===== src/rtl/spi_flash_read_cache_if.sv =====
// Bus bundle between the 6809 flash window, the read cache and the
// downstream SPI read engine. The cache sits on the slave side.
interface spi_flash_read_cache_if;
    logic        i_CE;
    logic [15:0] i_ADDRESS_BUS;
    logic        i_RW;
    logic        i_FLUSH;
    logic [7:0]  o_DATA;
    logic        o_MemoryReady;
    logic        o_FLASH_REQ;
    logic [11:0] o_FLASH_ADDR;
    logic [7:0]  i_FLASH_DATA;
    logic        i_FLASH_DONE;
    logic        o_ERROR;

    modport slave (
        input  i_CE, i_ADDRESS_BUS, i_RW, i_FLUSH, i_FLASH_DATA, i_FLASH_DONE,
        output o_DATA, o_MemoryReady, o_FLASH_REQ, o_FLASH_ADDR, o_ERROR
    );

    modport master (
        output i_CE, i_ADDRESS_BUS, i_RW, i_FLUSH, i_FLASH_DATA, i_FLASH_DONE,
        input  o_DATA, o_MemoryReady, o_FLASH_REQ, o_FLASH_ADDR, o_ERROR
    );
endinterface


===== src/rtl/spi_flash_read_cache.sv =====
// Direct-mapped 16-byte read cache in front of the SPI flash read engine.
// Hits answer in one clock; misses stretch the 6809 with MRDY until the
// engine returns the byte or the 256-cycle fill timeout expires.
//
// state | meaning
// IDLE  | waiting for a read strobe in the flash window
// WAIT  | miss outstanding, MRDY low, request held to the SPI engine
// HOLD  | data presented, waiting for the CPU to drop i_CE
module spi_flash_read_cache (
    input  logic                         clk,
    input  logic                         reset,
    spi_flash_read_cache_if.slave        bus
);
    typedef enum logic [1:0] {IDLE, WAIT, HOLD} state_t;

    state_t      state_q, state_d;
    logic [15:0] valid_q, valid_d;
    logic [7:0]  cnt_q, cnt_d;
    logic [7:0]  data_q, data_d;
    logic        mrdy_q, mrdy_d;
    logic        req_q, req_d;
    logic [11:0] faddr_q, faddr_d;
    logic        err_q, err_d;
    logic        fill_we;

    // Tag and data arrays are not reset; the valid bits alone gate their use.
    logic [7:0]  cache_data_q [16];
    logic [7:0]  cache_tag_q  [16];

    logic [3:0]  idx;
    logic [7:0]  tag;
    logic        hit;
    logic        unused_addr_hi;

    assign idx            = bus.i_ADDRESS_BUS[3:0];
    assign tag            = bus.i_ADDRESS_BUS[11:4];
    assign unused_addr_hi = ^bus.i_ADDRESS_BUS[15:12];
    // A flush on the same edge as an access start must force a miss.
    assign hit            = valid_q[idx] && (cache_tag_q[idx] == tag) && !bus.i_FLUSH;

    // Next-state and registered-output logic for the access sequencer.
    always_comb begin
        state_d = state_q;
        valid_d = bus.i_FLUSH ? 16'h0000 : valid_q;
        cnt_d   = cnt_q;
        data_d  = data_q;
        mrdy_d  = mrdy_q;
        req_d   = req_q;
        faddr_d = faddr_q;
        err_d   = 1'b0;
        fill_we = 1'b0;
        case (state_q)
            IDLE: begin
                mrdy_d = 1'b1;
                if (bus.i_CE && bus.i_RW) begin
                    if (hit) begin
                        data_d  = cache_data_q[idx];
                        state_d = HOLD;
                    end else begin
                        mrdy_d  = 1'b0;
                        req_d   = 1'b1;
                        faddr_d = bus.i_ADDRESS_BUS[11:0];
                        cnt_d   = 8'h00;
                        state_d = WAIT;
                    end
                end
            end
            WAIT: begin
                if (bus.i_FLASH_DONE) begin
                    // Fill is applied after the flush clear so it wins for its index.
                    fill_we               = 1'b1;
                    valid_d[faddr_q[3:0]] = 1'b1;
                    data_d                = bus.i_FLASH_DATA;
                    req_d                 = 1'b0;
                    mrdy_d                = 1'b1;
                    state_d               = HOLD;
                end else if (cnt_q == 8'hFF) begin
                    req_d   = 1'b0;
                    data_d  = 8'hFF;
                    mrdy_d  = 1'b1;
                    err_d   = 1'b1;
                    state_d = HOLD;
                end else begin
                    cnt_d = cnt_q + 8'h01;
                end
            end
            HOLD: begin
                mrdy_d = 1'b1;
                if (!bus.i_CE) begin
                    state_d = IDLE;
                end
            end
            default: state_d = IDLE;
        endcase
    end

    // Control and output registers with synchronous active-low reset.
    always_ff @(posedge clk) begin
        if (!reset) begin
            state_q <= IDLE;
            valid_q <= 16'h0000;
            cnt_q   <= 8'h00;
            data_q  <= 8'h00;
            mrdy_q  <= 1'b1;
            req_q   <= 1'b0;
            faddr_q <= 12'h000;
            err_q   <= 1'b0;
        end else begin
            state_q <= state_d;
            valid_q <= valid_d;
            cnt_q   <= cnt_d;
            data_q  <= data_d;
            mrdy_q  <= mrdy_d;
            req_q   <= req_d;
            faddr_q <= faddr_d;
            err_q   <= err_d;
        end
    end

    // Cache array write on fill completion; a done coinciding with reset is dropped.
    always_ff @(posedge clk) begin
        if (reset && fill_we) begin
            cache_data_q[faddr_q[3:0]] <= bus.i_FLASH_DATA;
            cache_tag_q[faddr_q[3:0]]  <= faddr_q[11:4];
        end
    end

    assign bus.o_DATA        = data_q;
    assign bus.o_MemoryReady = mrdy_q;
    assign bus.o_FLASH_REQ   = req_q;
    assign bus.o_FLASH_ADDR  = faddr_q;
    assign bus.o_ERROR       = err_q;
endmodule


===== src/flat_wrapper.sv =====
// flat-port wrapper written by rule: the top's interface ports become plain ports
module spi_flash_read_cache_flat 
  (clk, reset, bus_i_CE, bus_i_ADDRESS_BUS, bus_i_RW, bus_i_FLUSH, bus_i_FLASH_DATA, bus_i_FLASH_DONE, bus_o_DATA, bus_o_MemoryReady, bus_o_FLASH_REQ, bus_o_FLASH_ADDR, bus_o_ERROR);
  spi_flash_read_cache_if bus_i ();
  input  logic clk;
  input  logic reset;
  input wire logic [$bits(bus_i.i_CE)-1:0] bus_i_CE;
  input wire logic [$bits(bus_i.i_ADDRESS_BUS)-1:0] bus_i_ADDRESS_BUS;
  input wire logic [$bits(bus_i.i_RW)-1:0] bus_i_RW;
  input wire logic [$bits(bus_i.i_FLUSH)-1:0] bus_i_FLUSH;
  input wire logic [$bits(bus_i.i_FLASH_DATA)-1:0] bus_i_FLASH_DATA;
  input wire logic [$bits(bus_i.i_FLASH_DONE)-1:0] bus_i_FLASH_DONE;
  output wire logic [$bits(bus_i.o_DATA)-1:0] bus_o_DATA;
  output wire logic [$bits(bus_i.o_MemoryReady)-1:0] bus_o_MemoryReady;
  output wire logic [$bits(bus_i.o_FLASH_REQ)-1:0] bus_o_FLASH_REQ;
  output wire logic [$bits(bus_i.o_FLASH_ADDR)-1:0] bus_o_FLASH_ADDR;
  output wire logic [$bits(bus_i.o_ERROR)-1:0] bus_o_ERROR;
  assign bus_i.i_CE = bus_i_CE;
  assign bus_i.i_ADDRESS_BUS = bus_i_ADDRESS_BUS;
  assign bus_i.i_RW = bus_i_RW;
  assign bus_i.i_FLUSH = bus_i_FLUSH;
  assign bus_i.i_FLASH_DATA = bus_i_FLASH_DATA;
  assign bus_i.i_FLASH_DONE = bus_i_FLASH_DONE;
  assign bus_o_DATA = bus_i.o_DATA;
  assign bus_o_MemoryReady = bus_i.o_MemoryReady;
  assign bus_o_FLASH_REQ = bus_i.o_FLASH_REQ;
  assign bus_o_FLASH_ADDR = bus_i.o_FLASH_ADDR;
  assign bus_o_ERROR = bus_i.o_ERROR;
  spi_flash_read_cache u_core (.clk(clk), .reset(reset), .bus(bus_i));
endmodule

===== config.mk =====
export PLATFORM = ihp-sg13g2
export DESIGN_NAME = spi_flash_read_cache_flat
export DESIGN_NICKNAME = d
export VERILOG_FILES = /design/src/rtl/spi_flash_read_cache_if.sv /design/src/rtl/spi_flash_read_cache.sv /design/src/flat_wrapper.sv
export SDC_FILE = /design/constraint.sdc
export NUM_CORES = 1
export LEC_CHECK = 0
export BUFFER_PORTS_ARGS = -buffer_cell sg13g2_buf_2
export CAP_MARGIN = 25
export CORE_MARGIN = 20
export CORE_UTILIZATION = 54
export CTS_BUF_LIST = sg13g2_buf_4 sg13g2_buf_8
export DETAILED_ROUTE_END_ITERATION = 8
export PLACE_DENSITY = 0.82
export SETUP_SLACK_MARGIN = 0.02
export SLEW_MARGIN = 20
export SYNTH_ARGS = -nofsm -noshare
export SYNTH_HDL_FRONTEND = slang
export SYNTH_SLANG_ARGS = --single-unit

===== constraint.sdc =====
create_clock -name clk -period 2.21 [get_ports clk]
set_clock_uncertainty 0.2 [all_clocks]
set_input_delay 0.1105 -clock clk [delete_from_list [all_inputs] [get_ports clk]]
set_output_delay 0.1105 -clock clk [all_outputs]
set_load 0.005 [all_outputs]

==> results of run 1 <==
kinds of logic after synthesis:
kind of cell / after synthesis / share of synthesized area
buffers and inverters: 119 / 0.0440
AND/OR/NAND/NOR: 152 / 0.0537
AO/OA/AOI/OAI: 65 / 0.0269
flip-flops: 305 / 0.569
other: 1 / 0.000277
XOR/XNOR: 8 / 0.00443
multiplexers: 350 / 0.301
through the flow:
| step | hold WS [ps] | utilization |
|---|---|---|
| 2_1_floorplan | 16.3 | - |
| 3_3_place_gp | 76.2 | 0.612 |
| 3_5_place_dp | 81.6 | 0.612 |
| 4_1_cts | 91.3 | 0.644 |
| 5_1_grt | 117 | 0.644 |
| 6_report | 95.0 | 0.644 |
sequential cells by signal (all words and copies together), names as in the netlist:
signal	flops
u_core.valid_q	16
u_core.cnt_q	8
u_core.bus.o_MemoryReady	1
u_core.bus.o_DATA	8
u_core.state_q	2
u_core.cache_data_q	128
u_core.bus.o_ERROR	1
u_core.bus.o_FLASH_ADDR	12
u_core.bus.o_FLASH_REQ	1
u_core.cache_tag_q	128
synthesized netlist by cell type:
cell type    n
dfrbpq_1   305
mux2_1     272
mux4_1      78
buf_1       70
nand2_1     29
buf_2       26
nor2_1      26
o21ai_1     20
a21oi_1     17
nand4_1     17
nand2b_1    15
nand3_1     15
nand3b_1    13
a21o_1      12
a21oi_2     11
nor2b_1     10
or2_1       10
inv_1        7
xnor2_1      7
buf_4        6
buf_8        6
nor4_1       6
a22oi_1      4
or4_1        4
buf_16       3
nor3_1       3
a21o_2       1
and2_1       1
and3_1       1
inv_2        1
nor4_2       1
or3_1        1
tiehi        1
xor2_1       1
worst max path at each step:
stage | from | end | depth (start not counted)
2_1_floorplan | bus_i_ADDRESS_BUS[2] | u_core.bus.o_FLASH_ADDR[3] | 12
3_3_place_gp | bus_i_ADDRESS_BUS[2] | u_core.bus.o_FLASH_ADDR[0] | 13
3_5_place_dp | bus_i_ADDRESS_BUS[2] | u_core.cnt_q[3] | 12
4_1_cts | u_core.cache_tag_q[15][6] | u_core.state_q[1] | 10
5_1_grt | u_core.cache_tag_q[14][6] | u_core.state_q[1] | 10
6_report | u_core.cache_tag_q[14][6] | u_core.state_q[1] | 10
metal layers:
| metal | up-vias | global-route usage |
|---|---|---|
| Metal1 | 4559 | - |
| Metal4 | 4 | 0 |
| Metal2 | 4010 | 0.223 |
| Metal3 | 135 | 0.140 |
| Metal5 | - | 0 |
worst register-to-register path, delay by kind of cell, from the launching register on:
family,cells,stage delay [ps]
buffers and inverters,2,530
and+or+nand+nor,3,390
AOI/OAI and AO/OA,2,130
muxes,2,410
xor gates and xnor gates,1,110
DFF,1,190
power breakdown:
part           internal, uW  switching (uW)
combinational           330             279
clock                  1650            1370
sequential             7640            52.3
total                  9620            1700
area by class of cell:
class / instances / area, um^2
fill: 2165 / 16900
sequential: 305 / 14900
multi-input combinational: 575 / 10100
tie: 305 / 2210
timing repair buffer: 206 / 1990
clock buffer: 49 / 1160
inverter: 8 / 45.4
clock inverter: 2 / 23.6
repair_timing:
item / 4_1_cts / 5_1_grt
setup buffers: 0 / 0
hold endpoints to repair: 63 / 0
hold buffers: 21 / 0
==> out/results.txt, run 1 <==
Synth cell types: 34
FMAX: 481 MHz
Slew HR: 0.732
endpoints failing hold: 0
final instance area: 30500 um^2
Endpoint, Worst Hold: u_core.valid_q[1]
period utilization: 0.940
die width: 260 um
CTS resizes: 0
r2r startpoint: u_core.cache_tag_q[14][6]
CTS tree: done
Worst-Skew Late Latency: 290 ps
Clk pin slew, worst setup/hold paths: 30 ps
Critical Path End Type: flip-flop
share of the synthesized area in the top cell type: 0.569
Top Layer Used: Metal5
most frequent cells in the layout: dfrbpq_1 (305), tiehi (305), mux2_1 (272)
ant diodes: 0
hpwl dp: 34.1 mm
H-tree Lvls: 3
Setup-failing EPs final: 0
Buf/Inv on CP: 2
VDD IR max: 0.00441 V
CP arrival: 2040 ps
largest net degree at the start of global routing: 9
vias in the first global route: 9342
vias per cell: 6.01
CP peak stage delay: 390 ps
clock buffer depth: 3
setup TNS: 0 ps
Hold Startpoint: u_core.valid_q[1]
Seq/Total Area, Yosys: 0.569
reg2reg end: u_core.state_q[1]
post-synth top area cell: dfrbpq_1
ANT nets after route: 0
max-fanout violation count: 0
fraction of layout cells with a size suffix above 1: 0.0986
dpl ws: 30.2 ps
pwr/cell area: 371 nW/um^2
Max Slew Vio Count: 0
Post-Layout Cell Count: 1450
Hold Crit Depth: 2
worst-margin pin slew: 673 ps
DR iter-0 viols: 448
post-synthesis register bit count: 305
Top Family by Delay on Critical Path: buffers and inverters
mean post-synth cell area: 26.2 um^2
row count: 57
DRT Wirelength: 45.9 mm
Syn. warnings: 1
reg2reg path depth: 10
Setup WS post-layout: 133 ps
Tap Cells: 0
largest cells by area after synthesis: dfrbpq_1 (57%), mux2_1 (19%), mux4_1 (11%)
RD Place Congestion: 0.523
status: finished, final reports clean
CP startpoint kind: flip-flop
crit path cell chain: mux4_1, mux4_1, xnor2_1, nand2_1, nor4_2, buf_2, and3_1, o21ai_1, dlygate4sd3_1, a21oi_1
Inst Count DP: 1378
PortBufs: 48
DRC: 0
Synth Instances: 1000
CP max FO: 4
CTS Root Cell: buf_8
area of the core: 47400 um^2
grt total ovfl: 0
MaxCap Viol Count: 0
Clock Sinks: 305
post-DR wirelength/cell: 31.7 um
Initial Util: 0.554
R2R setup slack: 130 ps
LEAKAGE: 1.24 uW
DP Area: 29000 um^2
total CTS buffers: 48
unrepaired setup endpoints after global routing: no
area grow syn2layout: 16.3%
initial antenna violation count: 0
Metal4 wire len: 687 um
WS Path Type: flip-flop to flip-flop
global-route wire length before repair: 70.2 mm
Cell Area, Synth: 26200 um^2
drt first pass iters: 4
Metal2 wire length: 25.0 mm
via count: 8708
overall power: 11300 uW
GR Util All Layers: 0.0888
Metal3 WL post-DR: 20.2 mm
slowest CP cell: dlygate4sd3_1
most numerous cell on the critical path: mux4_1
Die Ht: 260 um
worst min-delay path category: flip-flop to flip-flop
Tmin final: 2080 ps
DIE AREA: 67800 um^2
final net count: 1479
Ports: 53
WP data required: 2170 ps
Power figures use the tool's default switching activity.
==> run 2: changes to the inputs <==
Settings changed: ABC_AREA set to 1.
==> run 2 against run 1 <==
- critical path depth is 10 higher
- via count is 54% higher
- sequential share of layout area is 2.4 points lower
- clock power hardly changed
- first-iteration DRC count is 130% higher
- worst hold slack worse by 21 ps
- die area is 3.8% higher
- critical path type is now input port to flip-flop
- largest cell class unchanged
- core utilization is 0.55 points higher
- final cell count is 58% higher
- total power is 2.9% higher
==> out/results.txt, run 2 <==
via count: 13400
post-synth top area cell: dfrbpq_1
Fillers: 2448
Initial Util: 0.556
DRT Wirelength: 55.9 mm
Setup-failing EPs final: 0
final hold slack: 73.7 ps
reg2reg path depth: 8
PortBufs: 48
Die Ht: 265 um
initial antenna violation count: 0
DRC: 0
ant diodes: 0
Post-Layout Cell Count: 2292
Slew HR: 0.820
CP max FO: 8
CTS resizes: 0
largest cells by area after synthesis: dfrbpq_1 (54%), nand2_1 (12%), o21ai_1 (11%)
post-DR wirelength/cell: 24.4 um
Critical Path End Type: flip-flop
Syn. warnings: 1
Setup WS post-layout: 245 ps
Tmin final: 1970 ps
row count: 58
vias per cell: 5.86
area of the core: 49400 um^2
WS Path Type: input port to flip-flop
ANT nets after route: 0
CTS tree: done
grt total ovfl: 0
endpoints failing hold: 0
Ports: 53
CP startpoint kind: input port
final core occ: 0.650
setup bufs post-CTS: 0
area grow syn2layout: 16.9%
worst min-delay path category: input port to flip-flop
post-synthesis register bit count: 305
dpl ws: 24.2 ps
CTS Hold Buffers Added: 19
Synth cell types: 30
status: finished, final reports clean
Inst Count DP: 2222
Clk pin slew, worst setup/hold paths: 30 ps
FMAX: 509 MHz
vias in the first global route: 13100
worst-margin pin slew: 451 ps
max-fanout violation count: 0
pwr/cell area: 364 nW/um^2
share of the synthesized area in the top cell type: 0.545
Worst-Skew Late Latency: 290 ps
total CTS buffers: 48
GR Util All Layers: 0.104
Hold Crit Depth: 5
MaxCap Viol Count: 0
Cell Area, Synth: 27400 um^2
Synth Instances: 1767
clock buffer depth: 3
setup TNS: 0 ps
LEAKAGE: 1.25 uW
global-route wire length before repair: 87.5 mm
unrepaired setup endpoints after global routing: no
Clock Sinks: 305
Max Slew Vio Count: 0
largest net degree at the start of global routing: 9
drt first pass iters: 4
most frequent cells in the layout: nand2_1 (446), o21ai_1 (326), dfrbpq_1 (305), tiehi (305), buf_1 (199)
DIE AREA: 70400 um^2
most common cell in the netlist: nand2_1
Seq/Total Area, Yosys: 0.545
final net count: 2321
commonest non-fill, non-tap cell in the layout: nand2_1
Post-synth top cells: nand2_1 (446), o21ai_1 (326), dfrbpq_1 (305)
dominant synthesized flop cell: dfrbpq_1
CP arrival: 1930 ps
die width: 265 um
DR iter-0 viols: 1012
period utilization: 0.889
hpwl dp: 42.2 mm
fraction of layout cells with a size suffix above 1: 0.0742
WP data required: 2180 ps
Tap Cells: 0
H-tree Lvls: 3
RD Place Congestion: 0.462
mean post-synth cell area: 15.5 um^2
VDD IR max: 0.00920 V
CTS Root Cell: buf_8
-- run 2: cell types whose count changed after synthesis, sizes merged, moves of 9 or more --
cell,before,now
inv,8,115
mux2,272,0
buf,111,145
a22oi,4,22
mux4,78,0
o21ai,20,326
nand2,29,449
or2,10,0
nand3,15,122
a21oi,28,105
nand2b,15,46
nor3,3,27
nor2,26,51
nor2b,10,19
-- run 2: metal layers --
metal | GRT usage | share of wire | wire (um)
Metal2 | 0.260 | 0.51 | 28400
Metal3 | 0.162 | 0.43 | 24200
Metal4 | 0.00573 | 0.059 | 3330
Metal5 | 0 | 0 | 0
-- run 2: layout make-up --
class / count / area (um^2) / area share
inverter: 115 / 648 / 0.0202
clock inverter: 1 / 10.9 / 0.000340
clock buffer: 50 / 1180 / 0.0368
timing repair buffer: 315 / 2860 / 0.0893
tie: 305 / 2210 / 0.0690
sequential: 305 / 14900 / 0.466
multi-input combinational: 1201 / 10200 / 0.318
-- run 2: critical path, cell delays in order --
cell and delay (ps):
buf_2 110, inv_4 70, buf_8 100, buf_2 80, buf_1 160, a21oi_1 120, o21ai_1 90, nand3_1 60
nand3_1 90, nand2_1 60, nand2_1 50, nor2_1 80, nand2_1 60, nor2_1 80, nand2_2 110, nand3_1 100
buf_8 110, nand2_2 120, nand2_1 70, nor2b_2 100
-- run 2: cell families after synthesis --
| kind of cell | synth area share |
|---|---|
| AND/OR/NAND/NOR | 0.215 |
| AO/OA/AOI/OAI | 0.156 |
| flip-flops | 0.545 |
| buffers and inverters | 0.0827 |
| XOR/XNOR | 0.00106 |
| other | 0.000265 |
-- run 2: final timing paths --
check	from	endpoint	slack (ps)
worst max-delay path	bus_i_ADDRESS_BUS[2]	u_core.cnt_q[0]	240
worst min-delay path	bus_i_FLUSH	u_core.valid_q[6]	70
worst max register to register	u_core.state_q[0]	u_core.cache_tag_q[15][1]	250
worst min register to register	u_core.cache_tag_q[10][1]	u_core.cache_tag_q[10][1]	90
-- run 2: stage by stage --
| stage | total power [uW] | instance area, um^2 |
|---|---|---|
| finish | 11700 | 32100 |
| global route | 12000 | 32100 |
| CTS | 11600 | 32100 |
| detailed placement | 8640 | 30600 |
| global placement | 8610 | 30500 |
| floorplan | 8410 | 29600 |
-- run 2: power by group --
group | total (uW) | internal (uW) | switching (uW)
Clock | 3050 | 1670 | 1370
Combinational | 784 | 286 | 497
Sequential | 7820 | 7740 | 79.4
==> run 3: changes to the inputs <==
Settings changed: REMOVE_ABC_BUFFERS set to 1.
==> run 3 against run 2 <==
- register-to-register slack about the same
- sequential power about the same
- final cell count is 0.48% lower
- clock power down 2%
- fmax down 1.3%
- critical endpoint is now u_core.bus.o_FLASH_ADDR[7]
- largest cell class unchanged
==> out/results.txt, run 3 (synthesis gave the netlist of run 2 again) <==
status: finished, final reports clean
global route hottest layer: Metal2
Die Ht: 265 um
Fillers: 2479
commonest non-fill, non-tap cell in the layout: nand2_1
r2r startpoint: u_core.state_q[0]
Hold Crit Depth: 4
post-DR wirelength/cell: 24.0 um
VDD IR max: 0.00771 V
R2R setup slack: 250 ps
H-tree Lvls: 3
vias in the first global route: 13000
Critical path origin: bus_i_ADDRESS_BUS[2]
Metal3 Track Usage GR: 0.159
area of the core: 49400 um^2
dpl ws: -71.5 ps
endpoints failing hold: 0
Initial Util: 0.556
Clk pin slew, worst setup/hold paths: 30 ps
unrepaired setup endpoints after global routing: no
Endpoint, Worst Hold: u_core.cache_data_q[5][0]
max-fanout violation count: 0
RD Place Congestion: 0.483
fraction of layout cells with a size suffix above 1: 0.0772
largest net degree at the start of global routing: 9
Tap Cells: 0
die width: 265 um
WS Path Type: input port to flip-flop
grt total ovfl: 0
CTS tree: done
Setup WS post-layout: 219 ps
initial antenna violation count: 0
LEAKAGE: 1.25 uW
worst min-delay path category: input port to flip-flop
Metal2 Resource Use GR: 0.259
vias per cell: 5.83
Clock Sinks: 305
most frequent cells in the layout: nand2_1 (446), o21ai_1 (326), dfrbpq_1 (305), tiehi (305), buf_1 (185)
hpwl dp: 41.9 mm
ANT nets after route: 0
area grow syn2layout: 16.5%
Max Slew Vio Count: 0
Worst-Skew Late Latency: 290 ps
pwr/cell area: 363 nW/um^2
global-route wire length before repair: 86.4 mm
routing usage on Metal4: 0.00247
worst-margin pin slew: 363 ps
period utilization: 0.901
ant diodes: 0
drt first pass iters: 5
Tmin final: 1990 ps
CTS Root Cell: buf_8
DRT Wirelength: 54.7 mm
via count: 13300
overall power: 11600 uW
CP startpoint kind: input port
MaxCap Viol Count: 0
Hold Startpoint: bus_i_FLASH_DATA[0]
Critical Path End Type: flip-flop
WP data required: 2150 ps
Setup-failing EPs final: 0
final net count: 2310
DIE AREA: 70400 um^2
GR Util All Layers: 0.102
total CTS buffers: 48
PortBufs: 48
Ports: 53
reg2reg path depth: 8
CP arrival: 1930 ps
DR iter-0 viols: 851
DRC: 0
reg2reg end: u_core.cache_data_q[1][2]
clock buffer depth: 3
Slew HR: 0.855
FMAX: 502 MHz
row count: 58
CP max FO: 8
run 3: layout make-up:
| type | count | area (um^2) | area share |
|---|---|---|---|
| Inverter | 115 | 648 | 0.0203 |
| Clock inverter | 2 | 23.6 | 0.000738 |
| Sequential cell | 305 | 14900 | 0.468 |
| Clock buffer | 49 | 1160 | 0.0362 |
| Tie cell | 305 | 2210 | 0.0693 |
| Timing Repair Buffer | 304 | 2750 | 0.0861 |
| Multi-Input combinational cell | 1201 | 10200 | 0.320 |
run 3: metal layers:
layer	wire length (um)	up-vias
Metal3	23200	519
Metal4	3480	2
Metal5	7	-
Metal2	28000	5983
Metal1	-	6791
run 3: worst max path at each step:
stage | to | slack [ps]
detailed placement | u_core.bus.o_DATA[5] | -70
floorplan | u_core.cache_data_q[11][0] | -200
CTS | u_core.cache_data_q[1][2] | 160
global placement | u_core.cnt_q[4] | -3
finish | u_core.bus.o_FLASH_ADDR[7] | 220
global route | u_core.bus.o_DATA[0] | 20
run 3: where the power goes:
part | total, uW | internal (uW) | switching [uW]
Clock | 2990 | 1640 | 1350
Combinational | 769 | 280 | 489
Sequential | 7820 | 7740 | 77.4
Total | 11600 | 9670 | 1910
run 3: worst max-delay path, stage by stage:
cell,delay (ps)
buf_2,140
inv_4,80
buf_1,190
a21oi_1,100
o21ai_1,50
nand3_1,110
nand2_1,60
nand2_1,60
nand2_1,60
nor2b_1,40
nor2_1,50
nand2_1,80
nor2_1,110
nand2_2,140
nand3_1,100
buf_2,130
buf_4,140
nor2_1,50
nor3_1,110
run 3: what timing repair did:
action / 4_1_cts / 5_1_grt
setup buffers: 0 / 0
gates resized for setup: 0 / 4
hold buffers: 17 / 0
endpoints found under the setup margin: 0 / 24
hold endpoints to repair: 33 / 0
run 3: stage by stage:
step | util | area, um^2 | setup TNS (ps) | hold slack [ps] | cells
2_1_floorplan | - | 28000 | -25240 | -29.6 | 1926
3_3_place_gp | 0.618 | 30500 | -4.66 | 75.8 | 2213
5_1_grt | 0.647 | 32000 | 0 | 36.2 | 2281
3_5_place_dp | 0.618 | 30500 | -556 | 79.9 | 2213
6_report | 0.647 | 32000 | 0 | 34.7 | 2281
4_1_cts | 0.647 | 31900 | 0 | 13.1 | 2281
